### src/rtl/serial_sub_pkg.sv
// serial_sub_pkg
//   Shared definitions for the bit-serial subtractor:
//     - state_e : FSM state encoding (IDLE=0, SHIFT=1, DONE=2)
//     - clog2   : ceil(log2(n)), used to size the bit counter as clog2(WIDTH+1)
package serial_sub_pkg;

  typedef enum logic [1:0] {
    ST_IDLE  = 2'd0,
    ST_SHIFT = 2'd1,
    ST_DONE  = 2'd2
  } state_e;

  // Constant function; evaluated at elaboration only.
  function automatic int clog2(input int n);
    int r;
    r = 0;
    for (int v = n - 1; v > 0; v = v >> 1) r++;
    return r;
  endfunction

endpackage

### src/rtl/full_subtractor.sv
// full_subtractor
//   Combinational 1-bit full subtractor: d = x - y - bin.
//   Ports:
//     x    in  minuend bit
//     y    in  subtrahend bit
//     bin  in  borrow in
//     d    out difference bit
//     bout out borrow out
module full_subtractor (
  input  logic x,
  input  logic y,
  input  logic bin,
  output logic d,
  output logic bout
);

  assign d    = x ^ y ^ bin;
  // Borrow when y exceeds x, or when they match and a borrow is pending.
  assign bout = (~x & y) | (~(x ^ y) & bin);

endmodule

### src/rtl/serial_subtractor.sv
// serial_subtractor
//   Bit-serial WIDTH-bit subtractor, diff = a - b, LSB first, one bit per clock,
//   built around a single full_subtractor cell and a registered borrow.
//   Optional feature macro: SERIAL_SUB_OVF_EN adds the signed-overflow output ovf.
//   Ports:
//     clk    in   clock, rising edge
//     rst    in   asynchronous active-high reset
//     start  in   request, sampled only while ready
//     a, b   in   operands, captured on accepted start
//     ready  out  1 in IDLE and DONE
//     busy   out  1 in SHIFT
//     done   out  one-cycle pulse, diff/borrow valid
//     diff   out  a - b mod 2^WIDTH, held until the next result
//     borrow out  1 iff a < b (unsigned), held with diff
//     ovf    out  (SERIAL_SUB_OVF_EN only) signed overflow of a - b
module serial_subtractor
  import serial_sub_pkg::*;
#(
  parameter int WIDTH = 8
) (
  input  logic             clk,
  input  logic             rst,
  input  logic             start,
  input  logic [WIDTH-1:0] a,
  input  logic [WIDTH-1:0] b,
  output logic             ready,
  output logic             busy,
  output logic             done,
  output logic [WIDTH-1:0] diff,
  output logic             borrow
`ifdef SERIAL_SUB_OVF_EN
  ,
  output logic             ovf
`endif
);

  localparam int              CW   = clog2(WIDTH + 1);
  localparam logic [CW-1:0]   LAST = CW'(WIDTH - 1);

  state_e             state_q, state_d;
  logic [WIDTH-1:0]   a_q, a_d;
  logic [WIDTH-1:0]   b_q, b_d;
  // Holds the first WIDTH-1 result bits; the last bit goes straight to diff.
  logic [WIDTH-2:0]   res_q, res_d;
  logic               bin_q, bin_d;
  logic [CW-1:0]      cnt_q, cnt_d;
  logic [WIDTH-1:0]   diff_q, diff_d;
  logic               borrow_q, borrow_d;

  logic               fs_d, fs_bout;
  logic [WIDTH-1:0]   res_ext;

`ifdef SERIAL_SUB_OVF_EN
  logic               amsb_q, amsb_d;
  logic               bmsb_q, bmsb_d;
  logic               ovf_q, ovf_d;
`endif

  full_subtractor u_fs (
    .x    (a_q[0]),
    .y    (b_q[0]),
    .bin  (bin_q),
    .d    (fs_d),
    .bout (fs_bout)
  );

  // New bit enters at the MSB; shifting the extended vector right by one
  // gives the next partial result, and on the last step the full diff.
  assign res_ext = {fs_d, res_q};

  always_comb begin
    state_d  = state_q;
    a_d      = a_q;
    b_d      = b_q;
    res_d    = res_q;
    bin_d    = bin_q;
    cnt_d    = cnt_q;
    diff_d   = diff_q;
    borrow_d = borrow_q;
`ifdef SERIAL_SUB_OVF_EN
    amsb_d   = amsb_q;
    bmsb_d   = bmsb_q;
    ovf_d    = ovf_q;
`endif

    unique case (state_q)
      ST_IDLE, ST_DONE: begin
        state_d = ST_IDLE;
        if (start) begin
          state_d = ST_SHIFT;
          a_d     = a;
          b_d     = b;
          bin_d   = 1'b0;
          cnt_d   = '0;
`ifdef SERIAL_SUB_OVF_EN
          amsb_d  = a[WIDTH-1];
          bmsb_d  = b[WIDTH-1];
`endif
        end
      end

      ST_SHIFT: begin
        res_d = res_ext[WIDTH-1:1];
        a_d   = a_q >> 1;
        b_d   = b_q >> 1;
        bin_d = fs_bout;
        cnt_d = cnt_q + 1'b1;
        if (cnt_q == LAST) begin
          state_d  = ST_DONE;
          diff_d   = res_ext;
          borrow_d = fs_bout;
`ifdef SERIAL_SUB_OVF_EN
          // fs_d is the result MSB on the final step.
          ovf_d    = (amsb_q != bmsb_q) & (fs_d != amsb_q);
`endif
        end
      end

      default: state_d = ST_IDLE;
    endcase
  end

  always_ff @(posedge clk or posedge rst) begin
    if (rst) begin
      state_q  <= ST_IDLE;
      a_q      <= '0;
      b_q      <= '0;
      res_q    <= '0;
      bin_q    <= 1'b0;
      cnt_q    <= '0;
      diff_q   <= '0;
      borrow_q <= 1'b0;
`ifdef SERIAL_SUB_OVF_EN
      amsb_q   <= 1'b0;
      bmsb_q   <= 1'b0;
      ovf_q    <= 1'b0;
`endif
    end else begin
      state_q  <= state_d;
      a_q      <= a_d;
      b_q      <= b_d;
      res_q    <= res_d;
      bin_q    <= bin_d;
      cnt_q    <= cnt_d;
      diff_q   <= diff_d;
      borrow_q <= borrow_d;
`ifdef SERIAL_SUB_OVF_EN
      amsb_q   <= amsb_d;
      bmsb_q   <= bmsb_d;
      ovf_q    <= ovf_d;
`endif
    end
  end

  assign ready  = (state_q == ST_IDLE) || (state_q == ST_DONE);
  assign busy   = (state_q == ST_SHIFT);
  assign done   = (state_q == ST_DONE);
  assign diff   = diff_q;
  assign borrow = borrow_q;
`ifdef SERIAL_SUB_OVF_EN
  assign ovf    = ovf_q;
`endif

endmodule

### config.mk
export PLATFORM = ihp-sg13g2
export DESIGN_NAME = serial_subtractor
export DESIGN_NICKNAME = d
export VERILOG_FILES = /design/src/rtl/serial_sub_pkg.sv /design/src/rtl/full_subtractor.sv /design/src/rtl/serial_subtractor.sv
export SDC_FILE = /design/constraint.sdc
export NUM_CORES = 1
export LEC_CHECK = 0
export BUFFER_PORTS_ARGS = -buffer_cell sg13g2_buf_2
export CORE_AREA = 18 18 95 98
export CTS_BUF_LIST = sg13g2_buf_8
export CTS_CLUSTER_DIAMETER = 40
export DETAILED_ROUTE_END_ITERATION = 8
export DIE_AREA = 0 0 113 116
export PLACE_DENSITY_LB_ADDON = 0.12
export SLEW_MARGIN = 20
export SYNTH_ARGS = -nofsm -noshare
export SYNTH_HDL_FRONTEND = slang
export SYNTH_SLANG_ARGS = --single-unit
### constraint.sdc
create_clock -name clk -period 2.17 [get_ports clk]
set_input_delay 0.1085 -clock clk [delete_from_list [all_inputs] [get_ports clk]]
set_output_delay 0.1085 -clock clk [all_outputs]
set_load 0.01 [all_outputs]
# After elaboration in Yosys (flattened, before gate mapping)
# Index checks and enable logic that the tools add are counted.
[totals]
regBits = 39
out_inout_bits = 12
word_cells = 38
[classes]
n_addsub = 1
eq_ne = 5
muxes = 11
bitwise_logic = 7
reduce_logical = 6
[ops]
columns = ["cell", "count"]
rows = [
  ["one-hot mux 8 bit (2 select lines)", 2],
  ["2-to-1 mux 8 bit", 2],
  ["one-hot mux 4 bit (2 select lines)", 1],
  ["adder 4 x 1 -> 4 bit, second input constant", 1],
  ["== test 4 x 3 -> 1 bit, second input constant", 1],
  ["2-to-1 mux 4 bit", 1],
  ["one-hot mux 2 bit (2 select lines)", 1],
  ["AND reduction 2 bit", 2],
  ["AND 1 bit", 2],
  ["== test 2 x 1 -> 1 bit, second input constant", 1],
  ["== test 2 bit, second input constant", 1],
  ["zero test 2 bit", 1],
  ["2-to-1 mux 1 bit", 2],
  ["2-to-1 mux 2 bit", 1],
  ["!= test 2 x 1 -> 1 bit, second input constant", 1],
  ["!= test 2 bit, second input constant", 1],
  ["inverter 1 bit", 2],
  ["one-hot mux 1 bit (2 select lines)", 1],
  ["nonzero test 2 bit", 1],
  ["OR reduction 2 bit", 1],
  ["bitwise XOR 1 bit", 2],
  ["logical OR 1 bit", 1],
  ["bitwise OR 1 bit", 1],
]

# Logic depth before layout (Yosys ltp)
# Gate-level depths: netlist of run 1.
[depth]
word_depth = 5
depth_mapped = 5
ltp_nobuf = 4

# By module
# Synthesis of run 1 repeated with hierarchy kept, for this count alone.
[hier_totals]
hier_cells = 127
area_unflattened_um2 = 3231.4
[by_module_without_submodules]
columns = ["mod", "n_inst", "cells_each", "area_per_inst_um2", "seq_area_each_um2"]
rows = [
  ["serial_subtractor", 1, 122, 3178.8, 1910.6],
  ["full_subtractor", 1, 5, 52.6, 0.0],
]

# Worst setup path before layout of run 1
# Ideal clock, no wire load.
[synth_path]
path_type = "register -> register"
start = "reg state_q[0]"
end = "reg diff_q[7] (netlist: diff[7])"
setup_ns = 0.122
arrival_ns = 0.746
slack_ns = 1.302
stages_incl_launch_ff = 6
n_path_buf = 2
period_less_slack_ns = 0.868
cell_sequence = "dfrbpq_1 -> nand2b_1 -> buf_4 -> nor3_2 -> buf_8 -> mux2_1"
[synth_via]
elab_chain_cells = 2
[synth_lines]
columns = ["element", "line", "source"]
rows = [
  ["from (decl)", "serial_subtractor.sv:40", "state_e state_q, state_d;"],
  ["from (signal assigned)", "serial_subtractor.sv:139", "state_q <= state_d;"],
  ["== test 2 x 1 -> 1 bit", "serial_subtractor.sv:86", "unique case (state_q)"],
  ["AND reduction 2 bit (no source line)", "n/a", ""],
  ["to (signal assigned)", "serial_subtractor.sv:145", "diff_q <= diff_d;"],
  ["to (decl)", "serial_subtractor.sv:47", "logic [WIDTH-1:0] diff_q, diff_d;"],
]
# No other way between the ends.
# A chain may end at the register's enable or synchronous reset.

# Worst setup path after layout of run 1
[layout_path]
start = "reg state_q[0]"
end = "reg b_q[0]"
[layout_via]
elab_chain_cells = 4
elab_cells_between_ends = 8
cone_classes = "3 x eq/ne; 1 x mux; 4 x reduce/logical"
[layout_lines]
columns = ["element", "line", "source"]
rows = [
  ["== test 2 bit or zero test 2 bit (tied branches)", "serial_subtractor.sv:86", ""],
  ["OR reduction 2 bit", "serial_subtractor.sv:86", ""],
  ["!= test 2 bit (no source line) or nonzero test 2 bit (tied branches)", "n/a", ""],
  ["AND reduction 2 bit (no source line)", "n/a", ""],
  ["to (signal assigned)", "serial_subtractor.sv:127", "b_q <= '0;"],
  ["to (signal assigned)", "serial_subtractor.sv:141", "b_q <= b_d;"],
  ["to (decl)", "serial_subtractor.sv:42", "logic [WIDTH-1:0] b_q, b_d;"],
]
# Several ways; a longest one is shown, not always the timed one.

==> impl_results.md, run 1 <==
- Reg-to-reg setup timing slack: 0.93 ns
- Initial antenna violation count: 0
- CTS Hold Bufs: 0
- Clock Sinks: 39
- Number of routed nets with antenna violations: 0
- Setup Skew: 0.00212 ns
- Synth top area share: 60.4%
- Vias per cell: 5.82
- RSZ-0062 raised after global routing: false
- Worst slew margin: 85.2%
- Critical Path End Type: register
- Row cnt: 20
- Core area: 5770 µm²
- Required @ worst endpoint: 2.22 ns
- Mux cell area share after synthesis: 25.8%
- Share of the yosys chip area belonging to registers: 60.4%
- Peak VDD IR: 3.65 mV
- GRT Util Overall: 5.24%
- Vias in the first global route: 1132
- Top area cells in the synthesized netlist: dfrbpq_1, mux2_1, o21ai_1
- Post-CTS sizing: 0
- Synth Net Count: 146
- Post-synth top area cell: dfrbpq_1
- Min-Delay Path Class: primary input to register
- Combinational family with the most area after synthesis: multiplexers
- First-pass GRT wire length: 7.26 mm
- PwrDens: 746 nW/µm²
- Ys Warns: 1
- Fin crit period: 1.24 ns
- XOR/XNOR share of the synthesized area: 0.918%
- DP HPWL: 3.45 mm
- F_max: 805 MHz
- Postcts setup bufs: 0
- GR Overflow Total: 0
- DRC viols: 0
- Slew Viols, Final: 0
- Layout area overhead: 15.4%
- Setup_tns: 0 ns
- Placed cell count: 163
- Tap Count: 0
- Slew at the pin closest to its max-slew limit: 0.371 ns
- Later-pin clock latency in the skew report: 0.17 ns
- Die Footprint: 13100 µm²
- Crit path max fanout: 8
- Max cap viols: 0
- Part of the cycle the worst path needs: 57.3%
- Area of the multi-input gates: 1120 µm²
- CTS root buf: buf_8
- Layout Cells excl Fill: 173
- #FFs+latches synth: 39
- WL final: 4.54 mm
- TritonCTS clock tree: built
- Share of layout cells above drive strength 1: 23.7%
- DR WL/cell: 26.3 µm
- Reg area: 1910 µm²
- P_leak: 157 nW
- Number of H-tree levels: 3
- Longest Clk Path Bufs: 2
- Total power: 0.00272 W
- Final net count: 193
- Mapped Cells: 127
- CP Class: register to register
- Synth unique cells: 21
- Final setup violating endpoints: 0
- Die Height: 116 µm
- Compound-Gate Fraction of Synth Area: 3.21%
- Largest net degree at the start of global routing: 9
- Synth Area per Inst: 24.9 µm²
- Nature of the critical path startpoint: register
- # diodes: 0
- Clk slew on worst S/H paths: 0.03 ns
- Fill count: 281
- Pins over their fanout limit: 0
- Simple-Gate Fraction of Synth Area: 5.51%
- Arrival time worst endpoint: 1.29 ns
- Iter 0 DRT Violations: 34
- Initial Util: 54.8%
- WHS: 0.116 ns
- Status: finished, final reports clean
- Routability cong.: 0.469
- Ports: 31
- Die Wd: 113 µm
- IO Port Bufs: 30
- Final Hold Viols: 0
- Netlist area before placement: 3160 µm²
- Vias: 1006
- Number of buffers created by CTS: 9
- Pre-Repair DR Iteration Count: 2
-- worst max-delay path, stage by stage (launching register included) --
cell and delay (ns):
dfrbpq_1 0.20, nor2b_1 0.31, buf_1 0.29, mux2_1 0.21
mux2_1 0.11
-- area by class of cell --
| type | count | share of cell area, % |
|---|---|---|
| sequential | 39 | 52.3 |
| multi-input combinational | 75 | 30.7 |
| timing repair buffer | 43 | 10.0 |
| clock buffer | 9 | 5.82 |
| inverter | 6 | 0.944 |
| clock inverter | 1 | 0.149 |
-- sequential cells by signal (all words and copies together), names as in the netlist --
register and flops:
res_q 7, bin_q 1, state_q 2, a_q 8, diff 8, cnt_q 4, borrow 1, b_q 8
-- logic make-up after synthesis --
group           count (synthesis)
xor+xnor                        2
buf+inv                        13
flops                          39
compound gates                 10
mux                            45
simple gates                   18
-- path summary, 6_finish.rpt --
kind | startpoint | endpoint | cells after the start
max | state_q[0] | b_q[0] | 4
min | a[7] | a_q[7] | 3
max reg2reg | state_q[0] | b_q[0] | 4
min reg2reg | b_q[7] | b_q[7] | 2
max in group asynchronous | rst | diff[1] | 4
min in group asynchronous | rst | a_q[4] | 2
-- metal layers --
| layer | vias to the layer above | wire (µm) | track usage (%) |
|---|---|---|---|
| Metal1 | 569 | - | - |
| Metal2 | 437 | 2590 | 13.7 |
| Metal3 | 0 | 1960 | 7.86 |
| Metal4 | 0 | 0 | 0 |
| Metal5 | - | 0 | 0 |
-- where the power goes --
group	switching (W)	internal (W)
Combinational	0.000252	0.000426
Clock	0.000183	0.000305
Sequential	0.000126	0.00143
Total	0.000560	0.00216
-- cell usage in the layout (no fill, tap or decap) --
cell      instances
a21o_1            3
a21oi_1           1
or2_1             1
nor3_2            1
and3_1            1
buf_2            30
and2_1            1
inv_1             6
nand2_1           2
inv_2             1
o21ai_1           6
nand3_1           5
nor2b_1           3
xnor2_1           2
buf_1            13
buf_8             9
nand2b_1          3
mux2_1           45
dfrbpq_1         39
or3_1             1
-- Yosys cell counts, drive strengths merged --
cell type	instances
o21ai	6
xnor2	2
nor2b	3
nand3	5
and3	1
inv	6
nor3	1
or3	1
mux2	45
nand2	2
and2	1
or2	1
dfrbpq	39
buf	7
a21o	3
nand2b	3
a21oi	1
-- per-stage QoR --
step / cell area, µm² / setup slack (ns) / util [%]
2_1_floorplan: 3160 / 1.17 / -
3_3_place_gp: 3430 / 0.912 / 59.5
3_5_place_dp: 3430 / 0.890 / 59.5
4_1_cts: 3650 / 0.884 / 63.3
5_1_grt: 3650 / 0.811 / 63.3
6_report: 3650 / 0.927 / 63.3
(Power assumes the default switching activity.)
==> run 2, diff against run 1 <==
Settings changed: ABC_AREA set to 1, CORE_AREA 18 18 95 98 to 18 18 99 102, DIE_AREA 0 0 113 116 to 0 0 117 120.
Clock period 2.17 ns to 1.08 ns, I/O delays scaled along.
==> run 2 against run 1 <==
Effect of this change:
- synthesized cell count rose by 59%
- register-to-register slack got worse by 0.85 ns
- sequential power grew 100%
- global-route usage grew 0.64 points
- hold slack worse by 0.065 ns
- clock power increased by 100%
- critical path depth grew 2
- synthesized area up 3.6%
- first-iteration DRC count is 110% higher
- critical path type unchanged
==> impl_results.md, run 2 <==
- Status: finished, final reports clean
- Iter 0 DRT Violations: 71 (+110%)
- CP peak stage delay: 0.21 ns (-0.10 ns)
- Required @ worst endpoint: 1.13 ns (-1.09 ns)
- Hold Crit Start: b[7]
- Netlist area before placement: 3270 µm² (+3.6%)
- Final Hold Viols: 0 (unchanged)
- Slew at the pin closest to its max-slew limit: 0.235 ns (-0.136 ns)
- Top_reg_cell synth: dfrbpq_1
- Initial Util: 51.2% (-3.6 points)
- Critical Path End Type: register
- Max cap viols: 0 (unchanged)
- CP Class: register to register
- Later-pin clock latency in the skew report: 0.17 ns (about the same)
- Setup_tns: 0 ns (unchanged)
- Mapped Cells: 202 (+59%)
- Most frequent cell on the critical path: nand2_1
- Layout Utilization: 60.8% (-2.5 points)
- Metal3 wire len: 2.39 mm (+22%)
- CTS root buf: buf_8
- Setup Skew: 0.00426 ns (+0.00214 ns)
- Die Wd: 117 µm (+3.5%)
- Reg-to-reg setup timing slack: 0.07 ns (-0.85 ns)
- WL final: 5.48 mm (+21%)
- First-pass GRT wire length: 9.09 mm (+25%)
- Final setup violating endpoints: 0 (unchanged)
- GRT Util Overall: 5.88% (+0.64 points)
- Clock Sinks: 39 (unchanged)
- RR Endpoint: diff[2]
- Reg area: 1910 µm² (unchanged)
- FF-to-FF Start: cnt_q[0]
- Worst path bufs/invs: 1 (unchanged)
- Clk slew on worst S/H paths: 0.03 ns (about the same)
- Crit path launch: cnt_q[0]
- Area of the multi-input gates: 1130 µm² (+0.97%)
- IO Port Bufs: 30 (unchanged)
- Post-synth top area cell: dfrbpq_1
- TritonCTS clock tree: built
- Routability cong.: 0.486 (+3.7%)
- Vias in the first global route: 1541 (+36%)
- Crit path max fanout: 6 (-2)
- Min-Delay Path Class: primary input to register
- Metal2 WL: 3.00 mm (+16%)
- Ys Warns: 1 (unchanged)
- DR WL/cell: 21.1 µm (-20%)
- Worst slew margin: 90.6% (+5.4 points)
- Pre-Repair DR Iteration Count: 4 (+2)
- Total power: 0.00589 W (+120%)
- Part of the cycle the worst path needs: 93.1% (+36 points)
- Top cell family by delay on the critical path: simple AND/OR/NAND/NOR gates
- Crit path setup slack, layout: 0.0746 ns (-0.853 ns)
- Core area: 6400 µm² (+11%)
- Tap Count: 0 (unchanged)
- Commonest non-fill, non-tap cell in the layout: nand2_1
- Finished Cell Area: 3890 µm² (+6.6%)
- Post-Place Cell Area: 3640 µm² (+6.1%)
- Vias: 1403 (+39%)
- DP HPWL: 4.19 mm (+21%)
- F_max: 995 MHz (+24%)
- Crit-path cells: nand3_1 -> nor2_1 -> nand2_2 -> buf_1 -> nand2_1 -> nand2_1
- WHS Endpoint: b_q[7]
- Share of the yosys chip area belonging to registers: 58.3% (-2.1 points)
- PwrDens: 1510 nW/µm² (+100%)
- #FFs+latches synth: 39 (unchanged)
- Arrival time worst endpoint: 1.06 ns (-0.23 ns)
- Synth top area share: 58.3% (-2.1 points)
- Layout area overhead: 18.8%
- Number of routed nets with antenna violations: 0 (unchanged)
- Die Footprint: 14000 µm² (+7.1%)
- Crit path depth: 6 (+2)
- P_leak: 179 nW (+14%)
- Synth Net Count: 221 (+51%)
- Final net count: 280 (+45%)
- Fill count: 349 (+24%)
- Number of buffers created by CTS: 9 (unchanged)
- Vias per cell: 5.40 (-7.2%)
- Nature of the critical path startpoint: register
- Share of layout cells above drive strength 1: 21.2% (-2.5 points)
- Synth unique cells: 16 (-24%)
- Post-place setup slack: 0.0706 ns (-0.819 ns)
- Most frequent cells in the layout: nand2_1, dfrbpq_1, buf_2
- GR Overflow Total: 0 (unchanged)
- Synth Area per Inst: 16.2 µm² (-35%)
- Slew Viols, Final: 0 (unchanged)
- # diodes: 0 (unchanged)
- Longest Clk Path Bufs: 2 (unchanged)
- Pins over their fanout limit: 0 (unchanged)
- Fin crit period: 1.01 ns (-0.237 ns)
- WL Metal4: 86 µm (+86 µm)
- Largest net degree at the start of global routing: 9 (unchanged)
- Number of H-tree levels: 3 (unchanged)
- Synth top cells by count: nand2_1, dfrbpq_1, inv_1, o21ai_1, nand3_1
- Die Height: 120 µm (+3.4%)
- R2R cell count: 6 (+2)
- Ports: 31 (unchanged)
- Peak VDD IR: 22.5 mV (+520%)
- Hold depth: 3 (unchanged)
- Cell with the most instances after synthesis: nand2_1
- DRC viols: 0 (unchanged)
- Initial antenna violation count: 0 (unchanged)
- Critical Path Slowest Stage Cell: dfrbpq_1
- Top area cells in the synthesized netlist: dfrbpq_1, nand2_1, o21ai_1
- Row cnt: 21 (+5.0%)
==> run 2: changes by cell type after synthesis, sizes merged, moves of 3 or more <==
cell,change
nand2,+63
mux2,-41
inv,+18
o21ai,+15
nand2b,+12
nand3,+12
nor2,+6
a21o,-3
nor2b,-3
==> run 2: what timing repair did <==
item,CTS,global route
setup endpoints to repair,0,8
setup buffers,0,4
gates resized for setup,0,1
hold buffers,0,0
==> run 2: area by class of cell <==
cell class,count,share of cell area (%)
clock inverter,1,0.140
timing repair buffer,55,12.9
clock buffer,9,5.45
inverter,24,3.36
multi-input combinational,132,29.1
sequential,39,49.1
==> run 2: worst reg2reg max path: cells and delay by family, from the launching register on <==
family	cells	stage delay, ns
buffers and inverters	1	0.14
and+or+nand+nor	5	0.53
DFF	1	0.21
==> run 2: per-stage QoR <==
step | hold WS, ns | std cells
6_report | 0.0515 | 260
3_3_place_gp | 0.223 | 246
5_1_grt | 0.0578 | 260
2_1_floorplan | 0.153 | 202
3_5_place_dp | 0.229 | 246
4_1_cts | 0.0478 | 256
==> run 2: power breakdown <==
group	switching (W)	total (W)	internal [W]
Sequential	0.000209	0.00315	0.00294
Combinational	0.00101	0.00176	0.000751
Clock	0.000376	0.000990	0.000614
Total	0.00159	0.00589	0.00430
==> run 2: per-layer routing <==
| layer | vias to the layer above | GRT usage, % | share of wire, % |
|---|---|---|---|
| Metal4 | 0 | 0.105 | 1.6 |
| Metal1 | 778 | - | - |
| Metal2 | 607 | 14.9 | 55 |
| Metal5 | - | 0 | 0 |
| Metal3 | 18 | 9.36 | 44 |
==> run 2: worst max-delay path by stage <==
stage | to | slack, ns
final | diff[2] | 0.07
after detailed placement | diff[4] | 0.07
after global routing | diff[2] | -0.003
after CTS | diff[2] | 0.06
after global placement | diff[4] | 0.12
after floorplan | a_q[0] | 0.14
==> run 2: cells by family (layout without fill, tap and decap cells) <==
logic type             count (synthesis)  after routing  synth area share (%)
and+or+nand+nor                      104            104                  25.5
DFF                                   39             39                  58.3
buffers and inverters                 31             89                  7.20
AOI/OAI and AO/OA                     24             24                  6.70
muxes                                  4              4                  2.22
==> run 3, diff against run 2 <==
Settings changed: CORE_AREA 18 18 99 102 to 18 18 100 103, DIE_AREA 0 0 117 120 to 0 0 118 121.
==> run 3 against run 2 <==
Effect of this change:
- flip-flop and latch count unchanged
- die area up 1.7%
- clock power down 2.6%
- critical path type unchanged
- largest cell class unchanged
- largest power group unchanged
==> impl_results.md, run 3 (synthesis gave the netlist of run 2 again) <==
- Most frequent cells in the layout: nand2_1, dfrbpq_1, buf_2
- CP peak stage delay: 0.19 ns (-0.02 ns)
- First-pass GRT wire length: 8.66 mm (-4.8%)
- Initial Util: 48.3% (-2.9 points)
- R2R cell count: 6 (unchanged)
- Critical Path End Type: register
- Later-pin clock latency in the skew report: 0.17 ns (about the same)
- Slew at the pin closest to its max-slew limit: 0.219 ns (-0.0159 ns)
- P_leak: 206 nW (+15%)
- Largest net degree at the start of global routing: 9 (unchanged)
- Hold depth: 3 (unchanged)
- Fill count: 369 (+5.7%)
- Crit-path cells: inv_1 -> nand2_1 -> nand2_2 -> buf_1 -> nand3_1 -> o21ai_1
- Pre-Repair DR Iteration Count: 4 (unchanged)
- Commonest non-fill, non-tap cell in the layout: nand2_1
- Ports: 31 (unchanged)
- Pins over their fanout limit: 0 (unchanged)
- Final net count: 278 (-0.71%)
- Post-place setup slack: 0.0930 ns (+0.0223 ns)
- Layout area overhead: 17.9%
- Critical Path Slowest Stage Cell: dfrbpq_1
- Grt Metal3 use: 8.47% (-0.89 points)
- # diodes: 0 (unchanged)
- Slew Viols, Final: 0 (unchanged)
- Setup Skew: 0.00317 ns (-0.00109 ns)
- RR Endpoint: b_q[2]
- Finished Cell Area: 3860 µm² (-0.79%)
- IO Port Bufs: 30 (unchanged)
- Final Hold Viols: 0 (unchanged)
- Crit path max fanout: 7 (+1)
- Metal4 Use GR: 0% (-0.10 points)
- Crit path launch: state_q[0]
- Peak VDD IR: 22.8 mV (+1.3%)
- Row cnt: 22 (+4.8%)
- Vias per cell: 5.37 (-0.45%)
- Top cell family by delay on the critical path: simple AND/OR/NAND/NOR gates
- DRC viols: 0 (unchanged)
- GR peak layer: Metal2
- Share of layout cells above drive strength 1: 19.0% (-2.2 points)
- Core area: 6790 µm² (+6.0%)
- Clk slew on worst S/H paths: 0.03 ns (about the same)
- Die Height: 121 µm (+0.83%)
- Reg-to-reg setup timing slack: 0.15 ns (+0.08 ns)
- Status: finished, final reports clean
- Vias: 1386 (-1.2%)
- Final setup violating endpoints: 0 (unchanged)
- CTS root buf: buf_8
- Post-Place Cell Area: 3630 µm² (-0.45%)
- Part of the cycle the worst path needs: 86.1% (-7.0 points)
- CTS Hold Bufs: 0 (unchanged)
- Fin crit period: 0.930 ns (-0.0754 ns)
- F_max: 1080 MHz (+8.1%)
- Iter 0 DRT Violations: 48 (-32%)
- Die Footprint: 14300 µm² (+1.7%)
- Metal2 usage: 14.5% (-0.41 points)
- GRT Util Overall: 5.52% (-0.36 points)
- DP HPWL: 4.02 mm (-4.1%)
- Routability cong.: 0.497 (+2.2%)
- Hold Crit Start: a[7]
- Min-Delay Path Class: primary input to register
- Worst path bufs/invs: 2 (+1)
- Setup_tns: 0 ns (unchanged)
- Max cap viols: 0 (unchanged)
- Number of routed nets with antenna violations: 0 (unchanged)
- Worst slew margin: 91.3% (+0.63 points)
- WHS Endpoint: a_q[7]
- Number of H-tree levels: 3 (unchanged)
- Vias in the first global route: 1537 (-0.26%)
- RSZ-0062 raised after global routing: false
- GR Overflow Total: 0 (unchanged)
- PwrDens: 1490 nW/µm² (-1.4%)
- DR WL/cell: 19.9 µm (-5.3%)
- Arrival time worst endpoint: 0.96 ns (-0.10 ns)
- Total power: 0.00576 W (-2.2%)
- Crit path setup slack, layout: 0.150 ns (+0.0754 ns)
- WL final: 5.15 mm (-6.0%)
- Required @ worst endpoint: 1.11 ns (-0.02 ns)
- Die Wd: 118 µm (+0.85%)
- Number of buffers created by CTS: 9 (unchanged)
- Clock Sinks: 39 (unchanged)
- Initial antenna violation count: 0 (unchanged)
- TritonCTS clock tree: built
- CP Class: register to register
- FF-to-FF Start: state_q[0]
- Nature of the critical path startpoint: register
- Tap Count: 0 (unchanged)
- Longest Clk Path Bufs: 2 (unchanged)
run 3: where the power goes:
group | internal, W | switching, W
Sequential | 0.00294 | 0.000206
Clock | 0.000613 | 0.000351
Combinational | 0.000684 | 0.000972
Total | 0.00424 | 0.00153
run 3: worst max path at each step:
| stage | end | cells past startpoint |
|---|---|---|
| 2_1_floorplan | a_q[0] | 1 |
| 3_3_place_gp | b_q[4] | 6 |
| 3_5_place_dp | diff[2] | 6 |
| 4_1_cts | diff[2] | 6 |
| 5_1_grt | b_q[4] | 6 |
| 6_report | b_q[2] | 6 |
run 3: per-layer routing:
metal / routed length [µm] / part of all wire (%)
Metal2: 2910 / 56
Metal3: 2200 / 43
Metal4: 42 / 0.82
Metal5: 0 / 0
run 3: worst min-delay path: stages:
cell and delay [ns]:
buf_2 0.06, nand2_1 0.03, o21ai_1 0.04
run 3: cell type report:
| type | count | area, µm² | area share [%] |
|---|---|---|---|
| flip-flops and latches | 39 | 1910 | 49.5 |
| multi-input cells | 132 | 1130 | 29.2 |
| clock inverters | 1 | 5.44 | 0.141 |
| clock buffers | 9 | 212 | 5.50 |
| repair buffers | 53 | 474 | 12.3 |
| inverters | 24 | 131 | 3.38 |
run 3: repair_timing:
action                                  4_1_cts  5_1_grt
setup buffers                                 0        2
endpoints found under the setup margin        0        4
hold endpoints to repair                      0        0
gates resized for setup                       0        1
run 3: through the flow:
stage,instances,hold WS (ns),util [%]
after floorplan,202,0.153,-
after global placement,246,0.219,53.4
after detailed placement,246,0.227,53.4
after CTS,256,0.0481,56.6
after global routing,258,0.0509,56.9
final,258,0.0570,56.9
